<file path="config.mk">
export PLATFORM = asap7
export DESIGN_NAME = opll_phase_gen_flat
export DESIGN_NICKNAME = d
export VERILOG_FILES = /design/src/rtl/opll_phase_gen_if.sv /design/src/rtl/opll_phase_gen.sv /design/src/flat_wrapper.sv
export SDC_FILE = /design/constraint.sdc
export NUM_CORES = 1
export LEC_CHECK = 0
export BUFFER_PORTS_ARGS = -buffer_cell BUFx2_ASAP7_75t_R
export CAP_MARGIN = 25
export CORE_UTILIZATION = 25
export CORNER = WC
export CTS_CLUSTER_SIZE = 28
export DETAILED_ROUTE_END_ITERATION = 8
export GPL_TIMING_DRIVEN = 0
export PLACE_DENSITY_LB_ADDON = 0.15
export SLEW_MARGIN = 0
export SYNTH_ARGS = -nofsm -noshare
export SYNTH_HDL_FRONTEND = slang
export SYNTH_SLANG_ARGS = --single-unit
</file>
<file path="constraint.sdc">
# times in ps, capacitances in fF
create_clock -name i_EMUCLK -period 3220 [get_ports i_EMUCLK]
set_input_delay 322 -clock i_EMUCLK [delete_from_list [all_inputs] [get_ports i_EMUCLK]]
set_output_delay 322 -clock i_EMUCLK [all_outputs]
set_load 3 [all_outputs]
</file>
<file path="src/rtl/opll_phase_gen_if.sv">
// OPLL phase generator slot bus.
// Per-slot operands in, 10-bit phase out.
interface opll_phase_gen_if;
  logic       i_phi1_NCEN_n;
  logic       i_CYCLE_00;
  logic [3:0] i_TEST;
  logic [2:0] i_PMVAL;
  logic [8:0] i_FNUM;
  logic [2:0] i_BLOCK;
  logic [3:0] i_MUL;
  logic       i_PM;
  logic       i_PG_RST;
  logic [9:0] o_PHASE;

  modport master (
    output i_phi1_NCEN_n, i_CYCLE_00, i_TEST,
    output i_PMVAL, i_FNUM, i_BLOCK, i_MUL,
    output i_PM, i_PG_RST,
    input  o_PHASE
  );

  modport slave (
    input  i_phi1_NCEN_n, i_CYCLE_00, i_TEST,
    input  i_PMVAL, i_FNUM, i_BLOCK, i_MUL,
    input  i_PM, i_PG_RST,
    output o_PHASE
  );
endinterface

</file>
<file path="src/rtl/opll_phase_gen.sv">
// OPLL phase generator: vibrato, block/multiplier
// scaling and 18 rotating phase accumulators.
module opll_phase_gen #(
  parameter int SLOTS = 18,
  parameter int ACC_W = 19,
  parameter int OUT_W = 10
) (
  input  logic             i_EMUCLK,
  input  logic             i_RST,
  opll_phase_gen_if.slave  bus
);

  logic [2:0]       r_pmval;
  logic [ACC_W-1:0] r_acc [SLOTS];
  logic [OUT_W-1:0] r_phase;

  logic [2:0]       w_pmval;
  logic [2:0]       w_step;
  logic [2:0]       w_half;
  logic [2:0]       w_mag;
  logic             w_neg;
  logic [10:0]      w_f11;
  logic [17:0]      w_base;
  logic [4:0]       w_mult2;
  logic [22:0]      w_prod;
  logic [ACC_W-1:0] w_inc;
  logic [ACC_W-1:0] w_new;
  logic             w_unused;

  // slot 0 sees the fresh LFO value, the rest the latched one
  assign w_pmval = bus.i_CYCLE_00 ? bus.i_PMVAL : r_pmval;
  assign w_step  = bus.i_FNUM[8:6];
  assign w_half  = {1'b0, w_step[2:1]};

  // vibrato offset as magnitude plus sign
  always_comb begin
    w_mag = 3'd0;
    w_neg = 1'b0;
    unique case (w_pmval)
      3'd1, 3'd3: w_mag = w_half;
      3'd2:       w_mag = w_step;
      3'd5, 3'd7: begin
        w_mag = w_half;
        w_neg = 1'b1;
      end
      3'd6: begin
        w_mag = w_step;
        w_neg = 1'b1;
      end
      default: w_mag = 3'd0;
    endcase
    if (!bus.i_PM) begin
      w_mag = 3'd0;
      w_neg = 1'b0;
    end
  end

  assign w_f11 = w_neg
    ? ({1'b0, bus.i_FNUM, 1'b0} - {8'd0, w_mag})
    : ({1'b0, bus.i_FNUM, 1'b0} + {8'd0, w_mag});

  assign w_base = {7'd0, w_f11} << bus.i_BLOCK;

  // multiplier code to twice the frequency ratio
  always_comb begin
    w_mult2 = 5'd1;
    unique case (bus.i_MUL)
      4'd0:  w_mult2 = 5'd1;
      4'd1:  w_mult2 = 5'd2;
      4'd2:  w_mult2 = 5'd4;
      4'd3:  w_mult2 = 5'd6;
      4'd4:  w_mult2 = 5'd8;
      4'd5:  w_mult2 = 5'd10;
      4'd6:  w_mult2 = 5'd12;
      4'd7:  w_mult2 = 5'd14;
      4'd8:  w_mult2 = 5'd16;
      4'd9:  w_mult2 = 5'd18;
      4'd10: w_mult2 = 5'd20;
      4'd11: w_mult2 = 5'd20;
      4'd12: w_mult2 = 5'd24;
      4'd13: w_mult2 = 5'd24;
      4'd14: w_mult2 = 5'd30;
      default: w_mult2 = 5'd30;
    endcase
  end

  assign w_prod = {5'd0, w_base} * {18'd0, w_mult2};
  assign w_inc  = w_prod[ACC_W+1:2];

  assign w_new = (bus.i_PG_RST | bus.i_TEST[1])
    ? '0 : r_acc[0] + w_inc;

  assign w_unused = ^{bus.i_TEST[3:2], bus.i_TEST[0],
                      w_prod[22:21], w_prod[1:0]};

  // PMVAL latch, loaded at the start of each frame
  always_ff @(posedge i_EMUCLK) begin
    if (i_RST)
      r_pmval <= 3'd0;
    else if (!bus.i_phi1_NCEN_n && bus.i_CYCLE_00)
      r_pmval <= bus.i_PMVAL;
  end

  // accumulator ring: head is the current slot, new goes to tail
  always_ff @(posedge i_EMUCLK) begin
    if (i_RST) begin
      for (int i = 0; i < SLOTS; i++)
        r_acc[i] <= '0;
    end else if (!bus.i_phi1_NCEN_n) begin
      for (int i = 0; i < SLOTS-1; i++)
        r_acc[i] <= r_acc[i+1];
      r_acc[SLOTS-1] <= w_new;
    end
  end

  // output register, one enable behind the slot
  always_ff @(posedge i_EMUCLK) begin
    if (i_RST)
      r_phase <= '0;
    else if (!bus.i_phi1_NCEN_n)
      r_phase <= w_new[ACC_W-1:ACC_W-OUT_W];
  end

  assign bus.o_PHASE = r_phase;

endmodule

</file>
<file path="src/flat_wrapper.sv">
// flat-port wrapper written by rule: the top's interface ports become plain ports
module opll_phase_gen_flat 
#(
  parameter int SLOTS = 18,
  parameter int ACC_W = 19,
  parameter int OUT_W = 10
)
  (i_EMUCLK, i_RST, bus_i_phi1_NCEN_n, bus_i_CYCLE_00, bus_i_TEST, bus_i_PMVAL, bus_i_FNUM, bus_i_BLOCK, bus_i_MUL, bus_i_PM, bus_i_PG_RST, bus_o_PHASE);
  opll_phase_gen_if bus_i ();
  input  logic i_EMUCLK;
  input  logic i_RST;
  input wire logic [$bits(bus_i.i_phi1_NCEN_n)-1:0] bus_i_phi1_NCEN_n;
  input wire logic [$bits(bus_i.i_CYCLE_00)-1:0] bus_i_CYCLE_00;
  input wire logic [$bits(bus_i.i_TEST)-1:0] bus_i_TEST;
  input wire logic [$bits(bus_i.i_PMVAL)-1:0] bus_i_PMVAL;
  input wire logic [$bits(bus_i.i_FNUM)-1:0] bus_i_FNUM;
  input wire logic [$bits(bus_i.i_BLOCK)-1:0] bus_i_BLOCK;
  input wire logic [$bits(bus_i.i_MUL)-1:0] bus_i_MUL;
  input wire logic [$bits(bus_i.i_PM)-1:0] bus_i_PM;
  input wire logic [$bits(bus_i.i_PG_RST)-1:0] bus_i_PG_RST;
  output wire logic [$bits(bus_i.o_PHASE)-1:0] bus_o_PHASE;
  assign bus_i.i_phi1_NCEN_n = bus_i_phi1_NCEN_n;
  assign bus_i.i_CYCLE_00 = bus_i_CYCLE_00;
  assign bus_i.i_TEST = bus_i_TEST;
  assign bus_i.i_PMVAL = bus_i_PMVAL;
  assign bus_i.i_FNUM = bus_i_FNUM;
  assign bus_i.i_BLOCK = bus_i_BLOCK;
  assign bus_i.i_MUL = bus_i_MUL;
  assign bus_i.i_PM = bus_i_PM;
  assign bus_i.i_PG_RST = bus_i_PG_RST;
  assign bus_o_PHASE = bus_i.o_PHASE;
  opll_phase_gen #(.SLOTS(SLOTS), .ACC_W(ACC_W), .OUT_W(OUT_W)) u_core (.i_EMUCLK(i_EMUCLK), .i_RST(i_RST), .bus(bus_i));
endmodule
</file>
<file path="asap7_excerpts/config.mk">
# From asap7/config.mk (excerpt)
# The design's config.mk overrides what is set with ?=.
export DONT_USE_CELLS          = *x1p*_ASAP7* *xp*_ASAP7*
export DONT_USE_CELLS          += SDF* ICG*
export IO_PLACER_H             ?= M4
export IO_PLACER_V             ?= M5
export PLACE_DENSITY ?= 0.60
export MIN_ROUTING_LAYER       ?= M2
export MIN_CLK_ROUTING_LAYER   ?= M4
export MAX_ROUTING_LAYER       ?= M7
</file>
<file path="asap7_excerpts/tech.lef">
# From asap7/lef/asap7_tech_1x_201209.lef (excerpt)
LAYER M2
  TYPE ROUTING ;
  DIRECTION HORIZONTAL ;
  WIDTH 0.018 ;
  PITCH 0.045 0.036 ;
END M2
LAYER M3
  TYPE ROUTING ;
  DIRECTION VERTICAL ;
  PITCH 0.036 ;
  WIDTH 0.018 ;
END M3
LAYER M4
  TYPE ROUTING ;
  DIRECTION HORIZONTAL ;
  PITCH 0.048 ;
  WIDTH 0.024 ;
END M4
LAYER M5
  TYPE ROUTING ;
  DIRECTION VERTICAL ;
  PITCH 0.048 ;
  WIDTH 0.024 ;
END M5
LAYER M6
  TYPE ROUTING ;
  DIRECTION HORIZONTAL ;
  PITCH 0.064 ;
  WIDTH 0.032 ;
END M6
LAYER M7
  TYPE ROUTING ;
  DIRECTION VERTICAL ;
  PITCH 0.064 ;
  WIDTH 0.032 ;
  TYPE ROUTING ;
  DIRECTION VERTICAL ;
END M7
# From asap7/lef/asap7sc7p5t_28_R_1x_220121a.lef (excerpt)
SITE asap7sc7p5t
  CLASS CORE ;
  SIZE 0.054 BY 0.270 ;
END asap7sc7p5t
</file>
<file path="asap7_excerpts/setRC.tcl">
# From asap7/setRC.tcl (excerpt)
# Resistance in kohm and capacitance in fF, per um of wire. Final timing uses extracted values instead.
set_layer_rc -layer M2 -resistance 4.62311E-02 -capacitance 1.84542E-01
set_layer_rc -layer M3 -resistance 3.63251E-02 -capacitance 1.53955E-01
set_layer_rc -layer M4 -resistance 2.03083E-02 -capacitance 1.89434E-01
set_layer_rc -layer M5 -resistance 1.93005E-02 -capacitance 1.71593E-01
set_layer_rc -layer M6 -resistance 1.18619E-02 -capacitance 1.76146E-01
set_layer_rc -layer M7 -resistance 1.25311E-02 -capacitance 1.47030E-01
set_wire_rc -signal -resistance 3.23151E-02 -capacitance 1.73323E-01
set_wire_rc -clock -resistance 5.13971E-02 -capacitance 1.44549E-01
</file>
<file path="asap7_excerpts/cells.lib">
/* An excerpt, not the whole library; the values are those that the flow read. Cells: for some kinds
   of gate, the type with the most total area after synthesis of the first run. It also covers part
   of the worst setup path after synthesis of the first run. Some of that path's arcs have their
   delay table, with only the index points near the path's slews and loads. Of an arc's conditions,
   only those that set its delay on the path are kept. All files have the units and conditions of
   the first. Other cells, attributes and tables are omitted. */
/* asap7/lib/NLDM/asap7sc7p5t_AO_RVT_SS_nldm_211120.lib.gz */
library (asap7sc7p5t_AO_RVT_SS_nldm_211120) {
  delay_model : table_lookup;
  capacitive_load_unit (1,ff);
  leakage_power_unit : "1pW";
  time_unit : "1ps";
  voltage_unit : "1V";
  input_threshold_pct_fall : 50;
  input_threshold_pct_rise : 50;
  nom_temperature : 100;
  nom_voltage : 0.63;
  output_threshold_pct_fall : 50;
  output_threshold_pct_rise : 50;
  slew_lower_threshold_pct_fall : 10;
  slew_lower_threshold_pct_rise : 10;
  slew_upper_threshold_pct_fall : 90;
  slew_upper_threshold_pct_rise : 90;
  operating_conditions (PVT_0P63V_100C) {
    process : 1;
    temperature : 100;
    voltage : 0.63;
  }
  lu_table_template (delay_template_7x7_x1) {
    variable_1 : input_net_transition;
    variable_2 : total_output_net_capacitance;
  }
  cell (AO32x1_ASAP7_75t_R) {
    area : 0.11664;
    pin (Y) {
      direction : output;
      function : "(A1 * A2 * A3) + (B1 * B2)";
      timing () {
        related_pin : "B2";
        timing_sense : positive_unate;
        timing_type : combinational;
        when : "(A1 * A2 * !A3 * B1)";
        cell_fall (delay_template_7x7_x1) {
          index_1 ("10, 20");
          index_2 ("0.72, 1.44, 2.88");
          values ( \
            "44.4481, 49.647, 58.4521", \
            "47.0937, 52.4011, 61.1537" \
          );
        }
      }
    }
    pin (A1) {
      direction : input;
      capacitance : 0.466978;
      rise_capacitance : 0.464106;
      fall_capacitance : 0.466978;
    }
    pin (A2) {
      direction : input;
      capacitance : 0.382854;
      rise_capacitance : 0.382854;
      fall_capacitance : 0.380172;
    }
    pin (A3) {
      direction : input;
      capacitance : 0.431154;
      rise_capacitance : 0.431154;
      fall_capacitance : 0.427334;
    }
    pin (B1) {
      direction : input;
      capacitance : 0.415392;
      rise_capacitance : 0.415392;
      fall_capacitance : 0.415157;
    }
    pin (B2) {
      direction : input;
      capacitance : 0.373094;
      rise_capacitance : 0.373094;
      fall_capacitance : 0.368904;
    }
  }
}
/* asap7/lib/NLDM/asap7sc7p5t_INVBUF_RVT_SS_nldm_220122.lib.gz */
library (asap7sc7p5t_INVBUF_RVT_SS_nldm_211120) {
  lu_table_template (delay_template_7x7_x1) {
    variable_1 : input_net_transition;
    variable_2 : total_output_net_capacitance;
  }
  cell (BUFx2_ASAP7_75t_R) {
    area : 0.0729;
    leakage_power () {
      value : 1885.9;
    }
    pin (Y) {
      direction : output;
      function : "A";
    }
    pin (A) {
      direction : input;
      capacitance : 0.5065;
      rise_capacitance : 0.5065;
      fall_capacitance : 0.506375;
    }
  }
  cell (INVx1_ASAP7_75t_R) {
    area : 0.04374;
    pin (Y) {
      direction : output;
      function : "!A";
      timing () {
        related_pin : "A";
        timing_sense : negative_unate;
        timing_type : combinational;
        cell_fall (delay_template_7x7_x1) {
          index_1 ("40, 80, 160");
          index_2 ("0.72, 1.44, 2.88");
          values ( \
            "17.9629, 23.5335, 31.9242", \
            "24.2246, 32.2549, 44.0278", \
            "32.7812, 43.8698, 60.0924" \
          );
        }
      }
    }
    pin (A) {
      direction : input;
      capacitance : 0.578766;
      rise_capacitance : 0.578766;
      fall_capacitance : 0.578112;
    }
  }
}
/* asap7/lib/NLDM/asap7sc7p5t_OA_RVT_SS_nldm_211120.lib.gz */
library (asap7sc7p5t_OA_RVT_SS_nldm_211120) {
  lu_table_template (delay_template_7x7_x1) {
    variable_1 : input_net_transition;
    variable_2 : total_output_net_capacitance;
  }
  cell (OA211x2_ASAP7_75t_R) {
    area : 0.11664;
    leakage_power () {
      value : 2244.72;
    }
    pin (Y) {
      direction : output;
      function : "(A1 * B * C) + (A2 * B * C)";
      timing () {
        related_pin : "A2";
        timing_sense : positive_unate;
        timing_type : combinational;
        cell_fall (delay_template_7x7_x1) {
          index_1 ("20, 40, 80");
          index_2 ("1.44, 2.88");
          values ( \
            "52.4528, 58.554", \
            "58.2497, 64.3504", \
            "70.5449, 76.6304" \
          );
        }
      }
    }
    pin (A1) {
      direction : input;
      capacitance : 0.452518;
      rise_capacitance : 0.450054;
      fall_capacitance : 0.452518;
    }
    pin (A2) {
      direction : input;
      capacitance : 0.481403;
      rise_capacitance : 0.481403;
      fall_capacitance : 0.480953;
    }
    pin (B) {
      direction : input;
      capacitance : 0.364942;
      rise_capacitance : 0.364942;
      fall_capacitance : 0.359935;
    }
    pin (C) {
      direction : input;
      capacitance : 0.375156;
      rise_capacitance : 0.375156;
      fall_capacitance : 0.368269;
    }
  }
}
/* asap7/lib/NLDM/asap7sc7p5t_SEQ_RVT_SS_nldm_220123.lib */
library (asap7sc7p5t_SEQ_RVT_SS_nldm_220123) {
  cell (DFFHQNx1_ASAP7_75t_R) {
    area : 0.2916;
    leakage_power () {
      value : 3148.24;
    }
    pin (QN) {
      direction : output;
      function : "IQN";
    }
    pin (CLK) {
      direction : input;
      capacitance : 0.446638;
      rise_capacitance : 0.446567;
      fall_capacitance : 0.446638;
    }
    pin (D) {
      direction : input;
      capacitance : 0.524726;
      rise_capacitance : 0.524726;
      fall_capacitance : 0.518657;
    }
    ff (IQN,IQNN) {
      clocked_on : "CLK";
      next_state : "!D";
    }
  }
}
/* asap7/lib/NLDM/asap7sc7p5t_SIMPLE_RVT_SS_nldm_211120.lib.gz */
library (asap7sc7p5t_SIMPLE_RVT_SS_nldm_211120) {
  lu_table_template (delay_template_7x7_x1) {
    variable_1 : input_net_transition;
    variable_2 : total_output_net_capacitance;
  }
  cell (FAx1_ASAP7_75t_R) {
    area : 0.20412;
    pin (CON) {
      direction : output;
      function : "(!A * !B) + (!A * !CI) + (!B * !CI)";
      timing () {
        related_pin : "CI";
        timing_sense : negative_unate;
        timing_type : combinational;
        when : "(!A * B)";
        cell_rise (delay_template_7x7_x1) {
          index_1 ("20, 40, 80");
          index_2 ("0.72, 1.44");
          values ( \
            "32.0129, 41.5366", \
            "38.159, 47.5405", \
            "48.9991, 60.1423" \
          );
        }
      }
    }
    pin (SN) {
      direction : output;
      function : "(A * B * !CI) + (A * !B * CI) + (!A * B * CI) + (!A * !B * !CI)";
    }
    pin (A) {
      direction : input;
      capacitance : 1.68142;
      rise_capacitance : 1.68142;
      fall_capacitance : 1.67812;
    }
    pin (B) {
      direction : input;
      capacitance : 1.83977;
      rise_capacitance : 1.83875;
      fall_capacitance : 1.83977;
    }
    pin (CI) {
      direction : input;
      capacitance : 1.3961;
      rise_capacitance : 1.3915;
      fall_capacitance : 1.3961;
    }
  }
  cell (NAND2x1_ASAP7_75t_R) {
    area : 0.08748;
    leakage_power () {
      value : 1019.9;
    }
    pin (Y) {
      direction : output;
      function : "(!A) + (!B)";
    }
    pin (A) {
      direction : input;
      capacitance : 0.924899;
      rise_capacitance : 0.924899;
      fall_capacitance : 0.89242;
    }
    pin (B) {
      direction : input;
      capacitance : 0.924444;
      rise_capacitance : 0.924352;
      fall_capacitance : 0.924444;
    }
  }
  cell (OR3x1_ASAP7_75t_R) {
    area : 0.08748;
    pin (Y) {
      direction : output;
      function : "(A) + (B) + (C)";
      timing () {
        related_pin : "C";
        timing_sense : positive_unate;
        timing_type : combinational;
        cell_fall (delay_template_7x7_x1) {
          index_1 ("20, 40");
          index_2 ("1.44, 2.88");
          values ( \
            "51.8108, 60.8392", \
            "55.4759, 64.4735" \
          );
        }
      }
    }
    pin (A) {
      direction : input;
      capacitance : 0.549179;
      rise_capacitance : 0.549179;
      fall_capacitance : 0.548439;
    }
    pin (B) {
      direction : input;
      capacitance : 0.510903;
      rise_capacitance : 0.504309;
      fall_capacitance : 0.510903;
    }
    pin (C) {
      direction : input;
      capacitance : 0.511424;
      rise_capacitance : 0.50249;
      fall_capacitance : 0.511424;
    }
  }
}
</file>
# The excerpt's cells in the synthesized netlist of the first run
# synth_cell_usage
lib_cell	n	area_um2
DFFHQNx1	355	103.518
OA211x2	350	40.824
BUFx2	484	35.284
NAND2x1	380	33.242
INVx1	261	11.416
FAx1	37	7.552
AO32x1	27	3.149
OR3x1	25	2.187
other types (37)	533	61.353
total	2452	298.526

# Cell delays on the worst setup path before layout of the first run
# OpenSTA, ideal clock, no wires.
# synth_launch
path_type	input to register
port_arrival_ps	322.0
# synth_path_arcs
lib_cell	arc	edges	in_slew_ps	output_load_fF	cell_delay_ps
OA211x2	C to Y	fall to fall	0.0	1.41	53.6
OA21x2	A2 to Y	fall to fall	24.4	0.51	38.2
BUFx2	A to Y	fall to fall	14.2	6.92	46.3
OA31x2	B1 to Y	fall to fall	41.1	1.68	54.7
OR3x1	C to Y	fall to fall	21.8	1.88	54.9
AND3x1	C to Y	fall to fall	31.3	0.53	30.2
AO21x1	B to Y	fall to fall	11.6	2.07	41.0
NOR3x1	C to Y	fall to rise	28.3	1.96	31.6
AND2x2	B to Y	rise to rise	43.5	1.68	40.9
FAx1	A to SN	rise to rise	20.9	0.58	51.9
INVx1	A to Y	rise to fall	51.9	1.40	25.7
FAx1	CI to CON	fall to rise	26.7	1.41	43.2
[13 not listed]	--	--	--	--	--
INVx1	A to Y	rise to fall	90.6	1.05	29.2
MAJx2	B to Y	fall to fall	31.4	1.53	51.2
OA31x2	A3 to Y	fall to fall	19.6	1.03	38.4
OA33x2	B3 to Y	fall to fall	19.1	1.05	57.4
OR4x1	C to Y	fall to fall	25.0	0.55	58.1
AND3x1	A to Y	fall to fall	20.6	1.89	32.0
OA211x2	A2 to Y	fall to fall	23.6	2.38	57.5
OR4x1	D to Y	fall to fall	29.3	0.42	58.6
AND5x1	B to Y	fall to fall	20.3	1.40	38.6
XNOR2x1	B to Y	fall to fall	20.9	0.74	31.4
AO32x1	B2 to Y	fall to fall	19.4	0.51	45.4
BUFx2	A to Y	fall to fall	16.6	0.52	28.8
# synth_capture
t_arrival_ps	1883.7
t_required_ps	3211.5
slack_ps	1327.9

==> metrics.yaml, run 1 <==
die:
  io-pin-count: 39
  die_area_um2: 1340
  coreArea_um2: 1180
  dieWidth_um: 36.6
  start_util_pct: 25.2
  core.rowCount: 127
  die_h_um: 36.6
timing:
  finalSetupTns_ps: 0
  worst_pin_slew_ps: 194
  setup_violations: 0
  rsz0062_at_grt: "false"
  max_slew_margin_pct: 39.3
  fmax_mhz: 493
  period_share_pct: 62.9
  hold_violations: 0
  clock_skew_ps: 12.2
  slew_violations: 0
  fin_crit_ps: 2027
cts:
  root_buffer: "BUFx8"
  worstSkewPairLatency_ps: 132
  htree_levels: 1
  postCtsHoldBufs: 0
  cts_tree: "done"
  path_clk_slew_ps: 24
  cts_buffers: 23
  cts_setup_buffers: 0
  clock_path_buffers: 3
  cts_sinks: 355
  ctsResizeCount: 0
critical_path:
  reg2reg_from: "u_core.r_pmval[1]$_SDFFE_PP0P_"
  r2r_slack_ps: 1333
  crit_type: "input pin to register"
  crit_fanout: 10
  start_kind: "input pin"
  cp.required_ps: 3338
  cp.arrival_ps: 2145
  crit_top_cell: "FAx1"
  worstRegToRegCells: 32
  end_kind: "register"
  slowest_delay_ps: 128
  timing.rr.end: "u_core.r_acc[0][341]$_SDFFCE_PN0P_"
  slowest_stage: "FAx1"
route:
  avgRoutedWirePerCell_um: 2.30
  finalWirelength_um: 6530
  dr.pass1.iters: 4
  ant_nets: 0
  via_per_inst: 6.88
  drc: 0
  num_vias: 19560
  first_iter_violations: 383
global_routing:
  grt_pass1_wl_um: 9980
  grt_remaining_overflow: 0
  grt_use_total_pct: 5.75
  grt_pass1_vias: 17784
  grt_max_degree: 21
cells_and_area:
  fill_cells: 5330
  layout_common_cells: "BUFx2, NAND2x1, DFFHQNx1"
  fin_util_pct: 27.0
  antennaDiodeCount: 0
  layout_commonest_cell: "BUFx2"
  area_growth_pct: 6.88
  fin_nets: 2574
  drive_above_1_share_pct: 47.0
logic_synthesis:
  yosysSeqAreaShare_pct: 34.7
  synth_compound_area_share_pct: 22.3
  synth_comb_area_leader: "compound AO/OA/AOI/OAI gates"
  synth_xor_area_share_pct: 3.29
  synthesis.area_um2: 299
  synth_flop_cell: "DFFHQNx1"
  synthTopCellsByArea: "DFFHQNx1, OA211x2, BUFx2, NAND2x1, INVx1"
  avgSynthCellArea_um2: 0.122
  synth-adder-area-share_pct: 3.32
  netlist_instances: 2452
  ys_ff_latch: 355
  ys_async_sr_fraction_pct: 0
  synth_top_area_share_pct: 34.7
  synth-simple-area-share_pct: 20.5
  yosysTopAreaCell: "DFFHQNx1"
  synth_nets: 2518
  yosys_warnings: 2
  yosys.cell_types.count: 45
job:
  cap_violations: 0
min_path:
  holdPathEnd: "u_core.bus.o_PHASE[1]$_SDFFE_PP0N_"
  hp-class: "register to register"
  worstHoldStart: "u_core.bus.o_PHASE[1]$_SDFFE_PP0N_"
  min_path_cells: 1
place:
  dpl.hpwl_um: 5150
  gp_congestion: 0.549
  io_buffer_count: 31
power_and_ir_drop:
  leakage_uw: 3.78
  irDropWorstVdd_uv: 339
  powerDensity_nw_per_um2: 885
outcome:
  outcome: "complete, no violations"
==> worst max-delay path: cells and delay by family <==
kind / cells / cell delay, ps
AOI/OAI and AO/OA: 10 / 521
xor gates and xnor gates: 2 / 99
adders and majority gates: 6 / 485
buffers and inverters: 7 / 270
and+or+nand+nor: 9 / 435
==> report_power, final <==
part | total (uW) | internal (uW) | switching, uW
logic | 85.9 | 42.6 | 40.7
registers | 116 | 111 | 4.01
clock network | 80.3 | 43.9 | 36.2
total | 282 | 198 | 80.9
==> Yosys cell counts, drive strengths merged, types with 3 or more instances <==
| cell type | n |
|---|---|
| OAI22 | 7 |
| DFFHQN | 355 |
| AOI221 | 7 |
| MAJ | 18 |
| OR4 | 17 |
| AOI21 | 14 |
| AND2 | 94 |
| XNOR2 | 47 |
| NOR3 | 10 |
| AND3 | 37 |
| AND5 | 6 |
| AND4 | 18 |
| BUF | 492 |
| INV | 261 |
| OA21 | 30 |
| AOI22 | 5 |
| AO221 | 10 |
| NAND3 | 3 |
| FA | 37 |
| OA211 | 350 |
| XOR2 | 14 |
| OA31 | 8 |
| NAND2 | 380 |
| AO21 | 41 |
| AO22 | 5 |
| OR3 | 26 |
| OAI21 | 24 |
| OR5 | 7 |
| NOR2 | 30 |
| AO32 | 27 |
| OA22 | 4 |
| OA33 | 4 |
| OR2 | 46 |
| AOI211 | 12 |
==> routing by layer <==
layer | routed length, um | global-route usage [%] | up-vias | part of all wire [%]
M3 | 3330 | 12.4 | 475 | 51
M4 | 223 | 0.744 | 56 | 3.4
M7 | 0 | 0 | - | 0
M5 | 82 | 0.538 | 0 | 1.3
M2 | 2900 | 13.9 | 11119 | 44
M1 | - | - | 7910 | -
M6 | 0 | 0 | 0 | 0
==> cell type report <==
type	instances	area (um^2)	area share (%)
Multi-Input combinational cell	1344	147	46.2
Sequential cell	355	104	32.4
Buffer	492	36.2	11.3
Inverter	261	11.4	3.58
Tap cell	318	9.27	2.91
Clock buffer	40	8.92	2.80
Timing Repair Buffer	31	2.26	0.708
Clock inverter	1	0.0729	0.0228
==> stage by stage <==
stage / worst slack, ps / total power (uW) / instance area, um^2 / hold slack, ps / instances
floorplan: 1328 / 194 / 299 / 74.1 / 2452
global placement: 1068 / 205 / 310 / 77.3 / 2801
detailed placement: 1074 / 206 / 310 / 77.4 / 2801
CTS: 1203 / 285 / 319 / 77.5 / 2842
global route: 1142 / 292 / 319 / 79.4 / 2842
finish: 1193 / 282 / 319 / 76.8 / 2842
==> how the worst max path moves through the flow <==
stage | cells past startpoint | slack, ps | end | from
floorplan | 36 | 1328 | u_core.bus.o_PHASE[9]$_SDFFE_PP0N_ | bus_i_CYCLE_00
global placement | 34 | 1068 | u_core.r_acc[0][341]$_SDFFCE_PN0P_ | bus_i_CYCLE_00
detailed placement | 34 | 1074 | u_core.r_acc[0][341]$_SDFFCE_PN0P_ | bus_i_CYCLE_00
CTS | 34 | 1203 | u_core.r_acc[0][341]$_SDFFCE_PN0P_ | bus_i_CYCLE_00
global route | 34 | 1142 | u_core.bus.o_PHASE[9]$_SDFFE_PP0N_ | bus_i_CYCLE_00
finish | 34 | 1193 | u_core.r_acc[0][341]$_SDFFCE_PN0P_ | bus_i_CYCLE_00
==> kinds of logic after synthesis <==
| family | Yosys count |
|---|---|
| flip-flops | 355 |
| AND/OR/NAND/NOR | 674 |
| XOR/XNOR | 61 |
| AO/OA/AOI/OAI | 554 |
| adder cells (fa/ha/maj) | 55 |
| buffers and inverters | 753 |
==> registers in the layout (all words and copies together), names as in the netlist <==
| register | count |
|---|---|
| u_core.bus.o_PHASE | 10 |
| u_core.r_acc | 342 |
| u_core.r_pmval | 3 |
Note: power is estimated with default switching activity, not from simulation.
==> run 2: changes to the inputs <==
--- a/config.mk
+++ b/config.mk
@@ -5,6 +5,7 @@
 export SDC_FILE = /design/constraint.sdc
 export NUM_CORES = 1
 export LEC_CHECK = 0
+export ABC_AREA = 1
 export BUFFER_PORTS_ARGS = -buffer_cell BUFx2_ASAP7_75t_R
 export CAP_MARGIN = 25
 export CORE_UTILIZATION = 25
==> constraint.sdc (replaced) <==
# times in ps, capacitances in fF
create_clock -name i_EMUCLK -period 1868 [get_ports i_EMUCLK]
set_input_delay 186.8 -clock i_EMUCLK [delete_from_list [all_inputs] [get_ports i_EMUCLK]]
set_output_delay 186.8 -clock i_EMUCLK [all_outputs]
set_load 3 [all_outputs]
==> run 2 against run 1 <==
Net effect: count of clock-buffer cells in the layout is 6 lower; sequential power is 56% higher; critical path type unchanged; utilization is 0.34 points higher; final cell count is 20% lower; sequential share of layout area is 5.3 points higher; final area is 14% lower; sequential cell count stayed put; clock power is 81% higher; global-route usage is 0.52 points lower; clock skew is 2.4 ps higher; critical path depth is 3 higher.
==> metrics.yaml, run 2 <==
outcome:
  outcome: "complete, no violations"  # unchanged
power_and_ir_drop:
  comb_power_share_pct: 21.1  # was 30.4%
  leakage_uw: 3.01  # was 3.78 uW
  power_frac_clock_pct: 35.1  # was 28.4%
  powerDensity_nw_per_um2: 1500  # was 885 nW/um^2
  power_uw: 413  # was 282 uW
  irDropWorstVdd_uv: 886  # was 339 uV
  switching_share_pct: 27.9  # was 28.7%
  power.internal_uw: 294  # was 198 uW
  power_switching_uw: 115  # was 80.9 uW
  p_seq_share_pct: 43.8  # was 41.1%
logic_synthesis:
  synth_flop_cell: "DFFHQNx1"  # unchanged
  synth_compound_area_share_pct: 29.4  # was 22.3%
  yosysSeqAreaShare_pct: 40.8  # was 34.7%
  yosysTopAreaCell: "DFFHQNx1"  # unchanged
  ys_ff_latch: 355  # unchanged
  synth-simple-area-share_pct: 12.8  # was 20.5%
  synthTopCellsByArea: "DFFHQNx1, AO22x1, INVx1, OAI21x1, AOI21x1"  # was DFFHQNx1, OA211x2, BUFx2, NAND2x1, INVx1
  synth-adder-area-share_pct: 3.08  # was 3.32%
  netlist_instances: 1918  # was 2,452
  synth_comb_area_leader: "compound AO/OA/AOI/OAI gates"  # unchanged
  avgSynthCellArea_um2: 0.132  # was 0.122 um^2
  yosys_warnings: 2  # unchanged
  yosys.cell_types.count: 38  # was 45
  synthesis.area_um2: 254  # was 299 um^2
  ys_top_cells_by_count: "INVx1, DFFHQNx1, AO22x1"  # was BUFx2, NAND2x1, DFFHQNx1
  synth_most_common_cell: "INVx1"  # was BUFx2
  synth_xor_area_share_pct: 3.30  # was 3.29%
  ys_async_sr_fraction_pct: 0  # unchanged
  synth_top_area_share_pct: 40.8  # was 34.7%
  synth_nets: 1984  # was 2,518
cts:
  path_clk_slew_ps: 23  # was 24 ps
  ctsResizeCount: 0  # unchanged
  worstSkewPairLatency_ps: 132  # about the same
  postCtsHoldBufs: 0  # unchanged
  htree_levels: 1  # unchanged
  cts_buffers: 21  # was 23
  cts_tree: "done"  # unchanged
  cts_setup_buffers: 0  # unchanged
  clock_path_buffers: 3  # unchanged
  root_buffer: "BUFx8"  # unchanged
  cts_sinks: 355  # unchanged
die:
  dieWidth_um: 33.9  # was 36.6 um
  start_util_pct: 25.3  # was 25.2%
  die_area_um2: 1150  # was 1340 um^2
  core.rowCount: 117  # was 127
  io-pin-count: 39  # unchanged
  die_h_um: 33.9  # was 36.6 um
  coreArea_um2: 1000  # was 1180 um^2
route:
  avgRoutedWirePerCell_um: 2.19  # was 2.30 um
  drc: 0  # unchanged
  num_vias: 14897  # was 19,560
  via_per_inst: 6.54  # was 6.88
  finalWirelength_um: 4990  # was 6530 um
  first_iter_violations: 288  # was 383
  dr.pass1.iters: 4  # unchanged
  ant_nets: 0  # unchanged
critical_path:
  slowest_stage: "FAx1"  # unchanged
  cp.arrival_ps: 1720  # was 2145 ps
  slowest_delay_ps: 148  # was 128 ps
  crit_type: "input pin to register"  # unchanged
  crit_fanout: 10  # unchanged
  reg2reg_from: "u_core.r_pmval[0]$_SDFFE_PP0P_"  # was u_core.r_pmval[1]$_SDFFE_PP0P_
  start_kind: "input pin"  # unchanged
  end_kind: "register"  # unchanged
  crit_start: "bus_i_CYCLE_00"  # unchanged
  cp.required_ps: 1969  # was 3338 ps
place:
  io_buffer_count: 29  # was 31
  place_area_um2: 265  # was 310 um^2
  gp_congestion: 0.546  # was 0.549
  dpl.hpwl_um: 4110  # was 5150 um
timing:
  hold_violations: 0  # unchanged
  max_slew_margin_pct: 48.3  # was 39.3%
  worst_pin_slew_ps: 165  # was 194 ps
  setup_violations: 0  # unchanged
  fmax_mhz: 618
  slew_violations: 0  # unchanged
  clock_skew_ps: 14.6  # was 12.2 ps
  finalSetupTns_ps: 0  # unchanged
  fin_crit_ps: 1618
  period_share_pct: 86.6
  rsz0062_at_grt: "false"  # unchanged
cells_and_area:
  fin_nets: 2036  # was 2,574
  antennaDiodeCount: 0  # unchanged
  layout_common_cells: "INVx1, DFFHQNx1, AO22x1"  # was BUFx2, NAND2x1, DFFHQNx1
  largest-register: "u_core.r_acc"  # unchanged
  layout_commonest_cell: "INVx1"  # was BUFx2
  largest_register_ffs: 342  # unchanged
  drive_above_1_share_pct: 16.0  # was 47.0%
  final_area_um2: 274  # was 319 um^2
  area_growth_pct: 8.06  # was 6.88%
global_routing:
  grt_pass1_vias: 14084  # was 17,784
  grt_remaining_overflow: 0  # unchanged
  grt_use_total_pct: 5.22  # was 5.75%
  grt_pass1_wl_um: 7770  # was 9980 um
  grt_max_degree: 24  # was 21
job:
  cap_violations: 0  # unchanged
min_path:
  hp-class: "register to register"  # unchanged
  worstHoldStart: "u_core.r_acc[0][56]$_SDFFCE_PN0P_"  # was u_core.bus.o_PHASE[1]$_SDFFE_PP0N_
==> run 2: changes by cell type after synthesis, moves of 43 or more <==
cell     before  now
AOI21x1      14   98
NOR2x1       29  112
INVx1       261  434
BUFx2       484  101
AO22x1        4  282
OAI22x1       7   56
OR2x2        46    3
OA211x2     350    3
NAND2x1     380   88
OAI21x1      24  103
==> run 2: layer usage <==
| metal | global-route usage [%] | vias up | routed length, um |
|---|---|---|---|
| M1 | - | 6271 | - |
| M2 | 12.5 | 8333 | 2230 |
| M3 | 11.2 | 248 | 2530 |
| M4 | 0.832 | 45 | 176 |
| M5 | 0.643 | 0 | 55 |
| M6 | 0 | 0 | 0 |
| M7 | 0 | - | 0 |
==> run 2: logic make-up after synthesis <==
family,Yosys count
fa+ha+maj,39
flops,355
compound gates,595
buf+inv,545
simple gates,332
xor+xnor,52
==> run 2: worst paths after layout <==
check / to / slack (ps) / cells past startpoint
hold reg to reg: u_core.r_acc[0][37]$_SDFFCE_PN0P_ / 73 / 1
setup reg to reg: u_core.r_acc[0][340]$_SDFFCE_PN0P_ / 275 / 35
hold / removal: u_core.r_acc[0][37]$_SDFFCE_PN0P_ / 73 / 1
setup / recovery: u_core.r_acc[0][340]$_SDFFCE_PN0P_ / 250 / 37
==> run 2: cell type report <==
cell class	count	area [um^2]
multi-input combinational	1018	123
timing repair buffer	29	2.11
tap	293	8.54
fill	4433	730
buffer	105	7.89
sequential	355	104
clock inverter	4	0.642
clock buffer	34	9.17
inverter	440	19.4
==> run 2: critical path, delay by kind of cell <==
family	cells	cell delay, ps
adder cells (fa/ha/maj)	6	475
XOR/XNOR	1	62
AND/OR/NAND/NOR	10	328
AO/OA/AOI/OAI	11	371
buffers and inverters	9	284
==> run 2: power groups by stage <==
| stage | clock network [uW] | registers, uW | logic [uW] |
|---|---|---|---|
| floorplan | 0 | 187 | 77.4 |
| global placement | 0 | 187 | 88.4 |
| detailed placement | 0 | 187 | 88.6 |
| CTS | 148 | 181 | 88.7 |
| global route | 153 | 180 | 92.6 |
| finish | 145 | 181 | 87.2 |
==> run 2: stage by stage <==
stage,utilization (%),setup WS (ps),std cells,hold slack [ps]
floorplan,-,311,1918,74.7
finish,27.3,250,2278,72.9
global placement,26.3,90.2,2240,77.7
global route,27.3,154,2278,79.2
CTS,27.3,235,2278,72.0
detailed placement,26.3,96.1,2240,78.2
